### config.mk
export PLATFORM = asap7
export DESIGN_NAME = muldiv_ctrl
export DESIGN_NICKNAME = d
export VERILOG_FILES = /design/src/rtl/muldiv_ctrl.sv
export SDC_FILE = /design/constraint.sdc
export NUM_CORES = 1
export LEC_CHECK = 0
export BUFFER_PORTS_ARGS = -buffer_cell BUFx2_ASAP7_75t_R
export CAP_MARGIN = 20
export CELL_PAD_IN_SITES_DETAIL_PLACEMENT = 1
export CELL_PAD_IN_SITES_GLOBAL_PLACEMENT = 2
export CORE_MARGIN = 1.2
export CORE_UTILIZATION = 25
export CORNER = BC
export CTS_BUF_LIST = BUFx16f_ASAP7_75t_R
export CTS_CLUSTER_SIZE = 16
export DETAILED_ROUTE_END_ITERATION = 6
export PLACE_DENSITY_LB_ADDON = 0.1
export SYNTH_ARGS = -nofsm -noshare
export SYNTH_HDL_FRONTEND = slang
export SYNTH_SLANG_ARGS = --single-unit
### constraint.sdc
# times in ps, capacitances in fF
create_clock -name clk -period 700 [get_ports clk]
set_clock_uncertainty 20 [all_clocks]
set_input_delay 105 -clock clk [delete_from_list [all_inputs] [get_ports clk]]
set_output_delay 105 -clock clk [all_outputs]
set_load 0.5 [all_outputs]
### src/rtl/muldiv_ctrl.sv
// rtl/muldiv_ctrl.sv - iterative MULT/MULTU/DIV/DIVU sequencer with HI/LO registers
// One bit per cycle in RUN, sign fix-up and HI/LO write in FIX; stalls E-stage HI/LO users while busy.
module muldiv_ctrl #(
  parameter int WIDTH = 32
) (
  input  logic             clk,
  input  logic             reset,
  input  logic             validE,
  input  logic             startE,
  input  logic [1:0]       opE,
  input  logic [WIDTH-1:0] srcAE,
  input  logic [WIDTH-1:0] srcBE,
  input  logic             readHiLoE,
  input  logic             writeHiE,
  input  logic             writeLoE,
  output logic [WIDTH-1:0] hi,
  output logic [WIDTH-1:0] lo,
  output logic             busy,
  output logic             stallMD
);

  localparam int CW = $clog2(WIDTH);

  typedef enum logic [1:0] {IDLE, RUN, FIX} state_t;

  state_t             state, state_next;
  logic [CW-1:0]      counter;
  logic               is_div;
  logic               neg_res;
  logic               sign_a;
  logic [WIDTH-1:0]   op_a;
  logic [WIDTH-1:0]   op_b;
  logic [2*WIDTH-1:0] acc;

  logic               accept;
  logic               sgn_op, a_neg, b_neg;
  logic [WIDTH-1:0]   abs_a, abs_b;

  assign accept = (state == IDLE) && validE && startE;
  assign sgn_op = ~opE[0];
  assign a_neg  = sgn_op & srcAE[WIDTH-1];
  assign b_neg  = sgn_op & srcBE[WIDTH-1];
  assign abs_a  = a_neg ? -srcAE : srcAE;
  assign abs_b  = b_neg ? -srcBE : srcBE;

  // Multiply: acc = {partial product, remaining multiplier bits}, shifted right each cycle.
  logic [WIDTH:0]     mul_sum;
  logic [2*WIDTH-1:0] mul_next;
  assign mul_sum  = {1'b0, acc[2*WIDTH-1:WIDTH]} + (acc[0] ? {1'b0, op_a} : '0);
  assign mul_next = {mul_sum, acc[WIDTH-1:1]};

  // Divide: acc = {remainder, dividend bits becoming quotient bits}, shifted left each cycle.
  logic [WIDTH:0]     div_sh;
  logic               div_ge;
  logic [WIDTH-1:0]   div_diff;
  logic [2*WIDTH-1:0] div_next;
  assign div_sh   = {acc[2*WIDTH-1:WIDTH], acc[WIDTH-1]};
  assign div_ge   = div_sh >= {1'b0, op_b};
  assign div_diff = div_sh[WIDTH-1:0] - op_b;
  assign div_next = div_ge ? {div_diff, acc[WIDTH-2:0], 1'b1}
                           : {div_sh[WIDTH-1:0], acc[WIDTH-2:0], 1'b0};

  logic [2*WIDTH-1:0] prod_fix;
  logic [WIDTH-1:0]   quot, rem, raw_a, fix_hi, fix_lo;
  assign prod_fix = neg_res ? -acc : acc;
  assign quot     = acc[WIDTH-1:0];
  assign rem      = acc[2*WIDTH-1:WIDTH];
  assign raw_a    = sign_a ? -op_a : op_a;

  always_comb begin
    fix_hi = prod_fix[2*WIDTH-1:WIDTH];
    fix_lo = prod_fix[WIDTH-1:0];
    if (is_div) begin
      if (op_b == '0) begin
        fix_hi = raw_a;
        fix_lo = '1;
      end else begin
        fix_hi = sign_a  ? -rem  : rem;
        fix_lo = neg_res ? -quot : quot;
      end
    end
  end

  always_ff @(posedge clk or posedge reset) begin
    if (reset) state <= IDLE;
    else       state <= state_next;
  end

  always_comb begin
    state_next = state;
    busy       = (state != IDLE);
    stallMD    = 1'b0;
    case (state)
      IDLE:    if (accept) state_next = RUN;
      RUN:     if (counter == CW'(WIDTH - 1)) state_next = FIX;
      FIX:     state_next = IDLE;
      default: state_next = IDLE;
    endcase
    if (busy && validE && (startE || readHiLoE || writeHiE || writeLoE))
      stallMD = 1'b1;
  end

  always_ff @(posedge clk or posedge reset) begin
    if (reset) begin
      counter <= '0;
      is_div  <= 1'b0;
      neg_res <= 1'b0;
      sign_a  <= 1'b0;
      op_a    <= '0;
      op_b    <= '0;
      acc     <= '0;
      hi      <= '0;
      lo      <= '0;
    end else begin
      case (state)
        IDLE: begin
          if (accept) begin
            counter <= '0;
            is_div  <= opE[1];
            neg_res <= a_neg ^ b_neg;
            sign_a  <= a_neg;
            op_a    <= abs_a;
            op_b    <= abs_b;
            acc     <= opE[1] ? {{WIDTH{1'b0}}, abs_a} : {{WIDTH{1'b0}}, abs_b};
          end else if (validE) begin
            if (writeHiE) hi <= srcAE;
            if (writeLoE) lo <= srcAE;
          end
        end
        RUN: begin
          acc     <= is_div ? div_next : mul_next;
          counter <= counter + CW'(1);
        end
        FIX: begin
          hi      <= fix_hi;
          lo      <= fix_lo;
          counter <= '0;
        end
        default: ;
      endcase
    end
  end

endmodule

* Word-level counts from Yosys, hierarchy flattened *
Cells that the tools add are included.
Widths: inputs -> output; s select.

operators by class
  reductions and logical operators = 19
  equality and inequality tests = 9
  order comparisons = 1
  mux-type cells = 30
  bitwise gates (word level) = 4
  add/subtract/negate cells = 9

operators with widths
  cell                 count
  $mux 32              17
  $mux 64              4
  $neg 32->32          5
  $pmux 32 s2          2
  $pmux 64 s2          1
  $neg 64->64          1
  $add 32x32->33       1
  $ge 33x32->1         1
  $logic_not 32->1     1
  $sub 32x32->32       1
  $pmux 5 s3           1
  $ne 2x2->1 const B   6
  $reduce_and 2->1     4
  $reduce_and 4->1     2
  $reduce_bool 2->1    3
  $add 5x1->5 const B  1
  $eq 5x5->1 const B   1
  $mux 5               1
  $logic_and 1x1->1    4
  $mux 2               2
  $pmux 2 s2           1
  $logic_or 1x1->1     3
  $reduce_bool 3->1    1
  $and 1x1->1          2
  6 further kinds      6

storage, ports and cells
  bits in registers = 202

* Depth between registers and ports, before layout *
Gate-level depths: netlist of run 1.

  depth in word-level cells = 6
  gate-level depth with buffers = 18
  depth with buffers taken out = 13

* Least setup slack after synthesis of run 1 *
No wires, ideal clock.

  kind = register -> register
  start = register acc[0]
  end = register acc[55]
  arrival = 437.8 ps
  required time = 665.3 ps
  period minus slack after synthesis = 472.5 ps
  setup slack = 227.5 ps
  path buffers = 6
  stages on the path, launching flop included = 19
  cell sequence = DFFASRHQNx1 > BUFx2 > BUFx2 > BUFx2 > BUFx2 > BUFx2 > BUFx2 > OR2x2 > FAx1 > INVx1 > AO21x1 > OA33x2 > AO31x2 > AO221x1 > OA211x2 > OA22x2 > XNOR2x2 > AO32x1 > AO21x1

between the ends
  word-level cells in the longest chain between the ends = 4

ends and longest elaborated chain
  what                      RTL line  text
  start: declaration        33        logic [2*WIDTH-1:0] acc;
  start signal: assignment  124       acc <= opE[1] ? {{WIDTH{1'b0}}, abs_a} : {{WIDTH{1'b0}}, abs_b};
  start signal: assignment  131       acc <= is_div ? div_next : mul_next;
  $mux 32                   49        assign mul_sum = {1'b0, acc[2*WIDTH-1:WIDTH]} + (acc[0] ? {1'b0, op_a} : '0);
  $add 32x32->33            49
  $mux 64                   131
  $pmux 64 s2               115       case (state)

No other way between the ends.
A chain may end at the register's enable or synchronous reset.

* Final worst setup path of run 1 *
  start = register acc[0]
  end = register hi[29]

between the ends
  word-level cells in the longest chain between the ends = 4

ends and longest elaborated chain
  what                    RTL line  text
  $neg 64->64             65        assign prod_fix = neg_res ? -acc : acc;
  $mux 64                 65
  $mux 32                 73        if (is_div) begin
  $pmux 32 s2             115
  end signal: assignment  126       if (writeHiE) hi <= srcAE;
  end signal: assignment  135       hi <= fix_hi;
  end: declaration        16        output logic [WIDTH-1:0] hi,

No other way between the ends.

==> metrics, run 1 <==
status finished, final reports clean; Critical Path Fanout Max 16; FF+latch area 76.57 sq um; worst r2r dst hi[29]$_DFFE_PP0P_; Final ANT Viol Nets 0; R2R cell count 10; routed len/inst 4.049 um; Max Freq 2196 MHz; adder-cell share of the synthesized area 0.01508; IO Count 139; most frequent cells in the layout AO21x1, XNOR2x2, DFFASRHQNx1, TIEHIx1, INVx1; register area share after synthesis 0.2371; crit path to hi[29]$_DFFE_PP0P_; Die Y 38.34 um; Setup CP Type reg -> reg; Worst-path clk slew 14 ps; via count 26498; fraction of layout instances using a drive strength above 1 0.4001; GP Congestion 0.5857; first-pass GRT wire length 17250 um; Distinct cells, synth 49; Yosys reg bits 202; Most used DFF post-synth DFFASRHQNx1; total gr overflow 0; CTS resizes 0; post-synthesis compound-gate area fraction 0.2703; FF-to-FF setup slack 245 ps; die footprint 1470 sq um; DRC errors left 0; R2R Path Start acc[0]$_DFFE_PP0P_; Rows 132; Num CTS Buffers 16; Vias per Instance 8.548; post-route setup slack 244.7 ps; vias in the first global route 23540; setup violators final 0; Post-DP HPWL 9663 um; FFs w/ async S/R, synth 1.000; RSZ-0062 raised after global routing false; Final Slew Violations 0; number of port buffers 138; Crit. End Element flop; post-CTS setup buffers 0; Peak VDD IR 2.921 mV; maximum clock insertion buffer count 3; CP startpoint acc[0]$_DFFE_PP0P_; drt total wl 12550 um; die width 38.34 um; worst min-delay path class reg -> reg; Clock Latency Late Sink 61 ps; largest family of logic cells by synthesized area compound AO/OA/AOI/OAI gates; Antenna Cells 0; pin count of the biggest net entering global routing 73; Syn. warnings 1; Final period util 0.6505; clock root buffer BUFx16f; utilization after layout 0.2682; max_slew headroom 0.05956; Req. time, crit path 732 ps; Initial Utilization 0.2527; CP Launch Type flop; post-route minimum period 455.3 ps; Fin Setup TNS 0 ps; dpl ws 247.1 ps; Leakage 0.2088 uW; Hold Vio Cnt, Final 0; Multi-input gate area 221.6 sq um; max-cap violations 0; syn avg cell area 0.1234 sq um; Final #Nets 2842; Area Overhead vs Synth 6.121%; simple-gate share of the synthesized area 0.2466; worst path arrival time 487 ps; H-Tree Level Count 1; commonest non-fill, non-tap cell in the layout AO21x1; global-route usage over all layers 0.09819; synthesized area 323.0 sq um; Slew @ Worst Pin 300.9 ps; CTS tree done; clock sink count 202; core box area 1278 sq um; Pwr Density 18640 nW/um^2; Iteration-0 DRC Markers 573; cell count after synthesis 2617; Hold-fix buffers, CTS 0; post-synthesis xor/xnor area fraction 0.1535; Pre-Repair DR Iteration Count 4; Fill cells 6800
==> how the worst min path moves through the flow <==
stage,startpoint,depth (start not counted),slack (ps),to
after global routing,hi[25]$_DFFE_PP0P_,1,25,hi[25]$_DFFE_PP0P_
after CTS,hi[25]$_DFFE_PP0P_,1,24,hi[25]$_DFFE_PP0P_
after global placement,hi[25]$_DFFE_PP0P_,1,24,hi[25]$_DFFE_PP0P_
final,hi[25]$_DFFE_PP0P_,1,25,hi[25]$_DFFE_PP0P_
after floorplan,hi[25]$_DFFE_PP0P_,1,17,hi[25]$_DFFE_PP0P_
after detailed placement,hi[25]$_DFFE_PP0P_,1,23,hi[25]$_DFFE_PP0P_
==> layer usage <==
| metal | GRT usage | up-vias | wire length, um |
|---|---|---|---|
| M1 | - | 9205 | - |
| M2 | 0.2372 | 16094 | 5448 |
| M3 | 0.2097 | 1056 | 6307 |
| M4 | 0.01796 | 143 | 635 |
| M5 | 0.007891 | 0 | 160 |
| M6 | 0 | 0 | 0 |
| M7 | 0 | - | 0 |
==> power by group <==
group	leakage, uW	internal (uW)	switching, uW
logic	0.179	2630	1990
clock network	0.00563	222	187
registers	0.0244	802	558
==> per-stage QoR <==
stage | std cells | area [sq um] | hold WS [ps] | total power, uW
floorplan | 2818 | 331.8 | 17.12 | 5319
global route | 3100 | 342.8 | 25.45 | 6623
global placement | 3080 | 337.1 | 24.29 | 5967
detailed placement | 3080 | 337.1 | 23.36 | 5978
CTS | 3100 | 342.8 | 23.65 | 6400
finish | 3100 | 342.8 | 25.15 | 6388
==> cells by family (layout without fill, tap and decap cells) <==
| group | after synthesis | in the layout |
|---|---|---|
| AOI/OAI and AO/OA | 791 | 791 |
| other | 1 | 202 |
| and+or+nand+nor | 864 | 864 |
| DFF | 202 | 202 |
| buffers and inverters | 414 | 365 |
| adders and majority gates | 36 | 36 |
| xor gates and xnor gates | 309 | 309 |
==> synth_stat cells (all sizes together) (2+ instances only) <==
master / n / area share
AND3: 85 / 0.023
OAI21: 40 / 0.014
OA31: 4 / 0.0027
AO21: 260 / 0.070
AO221: 20 / 0.0090
XOR2: 49 / 0.024
NOR2: 119 / 0.032
DFFASRHQN: 202 / 0.24
FA: 2 / 0.0013
AOI221: 2 / 0.0013
OA211: 121 / 0.044
INV: 186 / 0.025
OR3: 109 / 0.030
AO22: 10 / 0.0041
AO32: 29 / 0.010
AND4: 53 / 0.017
NOR3: 14 / 0.0070
OA222: 3 / 0.0016
XNOR2: 260 / 0.13
AOI21: 51 / 0.018
NAND2: 170 / 0.046
OR2: 87 / 0.024
AND5: 28 / 0.011
AO211: 10 / 0.0072
OR4: 32 / 0.010
OR5: 13 / 0.0047
NAND3: 4 / 0.0020
AO31: 2 / 0.0014
AND2: 150 / 0.041
OA33: 2 / 0.00090
OA22: 11 / 0.0050
MAJ: 34 / 0.014
AO222: 10 / 0.0054
AOI22: 34 / 0.015
BUF: 228 / 0.052
AOI211: 5 / 0.0027
OA21: 175 / 0.055
OAI22: 2 / 0.00090
==> state kept, by name, indices dropped and copies added, names as in the netlist <==
register	count
op_a	32
counter	5
acc	64
lo	32
op_b	32
sign_a	1
is_div	1
state	2
hi	32
neg_res	1
==> worst max-delay path, stage by stage (launching register included) <==
cell	delay (ps)
DFFASRHQNx1	79
AND5x1	51
AND5x1	45
AND2x2	30
AND4x1	68
AO21x1	36
OA21x2	23
OA21x2	18
XNOR2x2	25
OA211x2	21
AO21x1	17
==> final cells by class <==
type	instances	area share
repair buffers	159	0.03590
clock buffers	17	0.01591
clock inverters	3	0.0004679
flip-flops and latches	202	0.2234
inverters	186	0.02391
well taps	331	0.02816
tie cells	202	0.02578
multi-input cells	2000	0.6465
(Power assumes the default switching activity.)
==> run 2: changes to the inputs <==
==> constraint.sdc (replaced) <==
# times in ps, capacitances in fF
create_clock -name clk -period 380 [get_ports clk]
set_clock_uncertainty 20 [all_clocks]
set_input_delay 57 -clock clk [delete_from_list [all_inputs] [get_ports clk]]
set_output_delay 57 -clock clk [all_outputs]
set_load 0.5 [all_outputs]
==> run 2 against run 1 <==
The flow now finishes with violations (negative setup slack). Critical path depth increased by 2. Largest cell class unchanged. Critical path type unchanged. Final cell count increased by 7.0%. Global-route usage increased by 0.22 points. Final area increased by 6.0%. Largest power group unchanged.
==> metrics, run 2 (synthesized netlist as in run 1, its figures left out) <==
Antenna Cells 0 (unchanged); Crit. End Element flop; Slew @ Worst Pin 260.1 ps (-40.86 ps); Final ANT Viol Nets 0 (unchanged); M3 GRT Util 0.2122 (+0.002514); FF+latch area 76.57 sq um (unchanged); DRC errors left 0 (unchanged); Critical Path Fanout Max 43 (+27); via count 27391 (+3.4%); number of port buffers 138 (unchanged); Max Freq 2629 MHz (+20%); die footprint 1470 sq um (unchanged); Num CTS Buffers 17 (+1); routed len/inst 3.864 um (-4.6%); post-route setup slack -0.3635 ps (-245.0 ps); Area Overhead vs Synth 12.45%; Die Y 38.34 um (unchanged); Pwr Density 33670 nW/um^2 (+81%); Hold Vio Cnt, Final 0 (unchanged); Initial Utilization 0.2527 (unchanged); dpl ws -5.524 ps (-252.6 ps); layer with the highest usage M2; die width 38.34 um (unchanged); routing usage on M2 0.2436 (+0.006419); Post-DP HPWL 10250 um (+6.1%); max FFs per register 64 (unchanged); failing checks negative setup slack; worst min-delay path class in -> reg; Worst-path clk slew 15 ps (about the same); register with the highest flop count acc; Post-DP Area 355.9 sq um (+5.6%); vias in the first global route 24259 (+3.1%); switching share of total power 0.4228 (-0.005606); Iteration-0 DRC Markers 668 (+17%); switching power 5171 uW (+89%); max-cap violations 0 (unchanged); pin count of the biggest net entering global routing 86 (+18%); M4 GRT Util 0.01865 (+0.0006956); combinational power share 0.777 (+0.054); cell area after layout 363.2 sq um (+6.0%); Final #Nets 3058 (+7.6%); CP Launch Type flop; drt total wl 12820 um (+2.1%); clock sink count 202 (unchanged); Vias per Instance 8.255 (-3.4%); GP Congestion 0.5892 (+0.60%); Clock Latency Late Sink 60 ps (about the same); Setup CP Type reg -> reg; post-route minimum period 380.4 ps (-74.98 ps); H-Tree Level Count 1 (unchanged); Final period util 1.001 (+0.3505); fraction of layout instances using a drive strength above 1 0.4446 (+0.04445); Rows 132 (unchanged); Peak VDD IR 6.120 mV (+110%); Multi-input gate area 221.6 sq um (about the same); status finished with violations; first-pass GRT wire length 17560 um (+1.8%); CTS tree done; IO Count 139 (unchanged); worst path arrival time 402 ps (-85 ps); clock share of power 0.063 (about the same); Leakage 0.2273 uW (+8.8%); maximum clock insertion buffer count 3 (unchanged); total gr overflow 0 (unchanged); total internal power 7059 uW (+93%); setup violators final 1 (+1); commonest non-fill, non-tap cell in the layout AO21x1; Fill cells 6997 (+2.9%); global-route usage over all layers 0.1004 (+0.002189); clock root buffer BUFx16f; max_slew headroom 0.1873 (+0.1277); most frequent cells in the layout AO21x1, XNOR2x2, DFFASRHQNx1, TIEHIx1, BUFx3; Reg power frac 0.160 (-0.053); Pre-Repair DR Iteration Count 4 (unchanged); Final Slew Violations 0 (unchanged); Req. time, crit path 402 ps (-330 ps); RSZ-0062 raised after global routing true; core box area 1278 sq um (unchanged)
[run 2: cell count changes in the layout (fill, tap and decap cells not counted)]
cell / before / now
BUFx10: 0 / 1
AO221x2: 0 / 1
BUFx3: 14 / 200
INVx4: 0 / 2
AND4x1: 53 / 52
BUFx2: 138 / 145
INVx2: 4 / 2
BUFx4: 0 / 1
BUFx6f: 7 / 26
BUFx12f: 0 / 1
AO221x1: 20 / 19
AND4x2: 0 / 1
INVx3: 1 / 4
[run 2: power groups by stage]
stage	combinational, uW	sequential [uW]	clock [uW]
after global placement	9450	1980	0
final	9500	1950	776
after detailed placement	9470	1980	0
after global routing	9890	1990	819
after floorplan	8050	1780	0
after CTS	9500	1960	794
[run 2: cell type report]
class,count,area share
well taps,331,0.02658
multi-input cells,2000,0.6102
clock buffers,17,0.01501
clock inverters,6,0.001164
tie cells,202,0.02433
repair buffers,374,0.08928
inverters,186,0.02260
flip-flops and latches,202,0.2108
[run 2: repair_timing]
action	CTS	global route
setup buffers	1	5
setup endpoints to repair	1	9
cloned	0	1
hold buffers	7	0
pin swaps	0	1
resized for setup	0	7
endpoints found under the hold margin	14	0
[run 2: final timing paths]
| kind | from | to | slack [ps] | cells past startpoint |
|---|---|---|---|---|
| setup / recovery | acc[0]$_DFFE_PP0P_ | acc[61]$_DFFE_PP0P_ | -0.4 | 12 |
| hold / removal | srcAE[17] | lo[17]$_DFFE_PP0P_ | 9 | 4 |
| setup reg to reg | acc[0]$_DFFE_PP0P_ | acc[61]$_DFFE_PP0P_ | -0.4 | 12 |
| hold reg to reg | hi[25]$_DFFE_PP0P_ | hi[25]$_DFFE_PP0P_ | 19 | 1 |
| max in group asynchronous | reset | op_a[16]$_DFFE_PP0P_ | 210 | 4 |
| min in group asynchronous | reset | lo[28]$_DFFE_PP0P_ | 11 | 3 |
[run 2: critical path, cell delays in order, from the launching register on]
cell,delay [ps]
DFFASRHQNx1,52
BUFx6f,21
BUFx10,21
BUFx6f,31
AO21x1,20
OA21x2,14
AO22x1,24
AOI21x1,15
AO211x2,24
AOI221x1,23
OA21x2,25
XNOR2x2,20
AO222x2,18
[run 2: layer usage]
| layer | up-vias | wire [um] |
|---|---|---|
| M1 | 9639 | - |
| M7 | - | 0 |
| M4 | 149 | 666 |
| M2 | 16471 | 5601 |
| M3 | 1132 | 6356 |
| M6 | 0 | 0 |
| M5 | 0 | 197 |
[run 2: stage by stage]
step,util,power (uW),cells,TNS [ps],hold slack (ps)
after floorplan,-,9828,2818,-59.25,17.12
after global placement,0.2785,11420,3281,-9.626,18.95
after detailed placement,0.2785,11450,3281,-7.769,18.84
after CTS,0.2836,12250,3312,0,0.9620
after global routing,0.2842,12690,3318,-1.956,4.712
final,0.2842,12230,3318,-0.3635,8.600
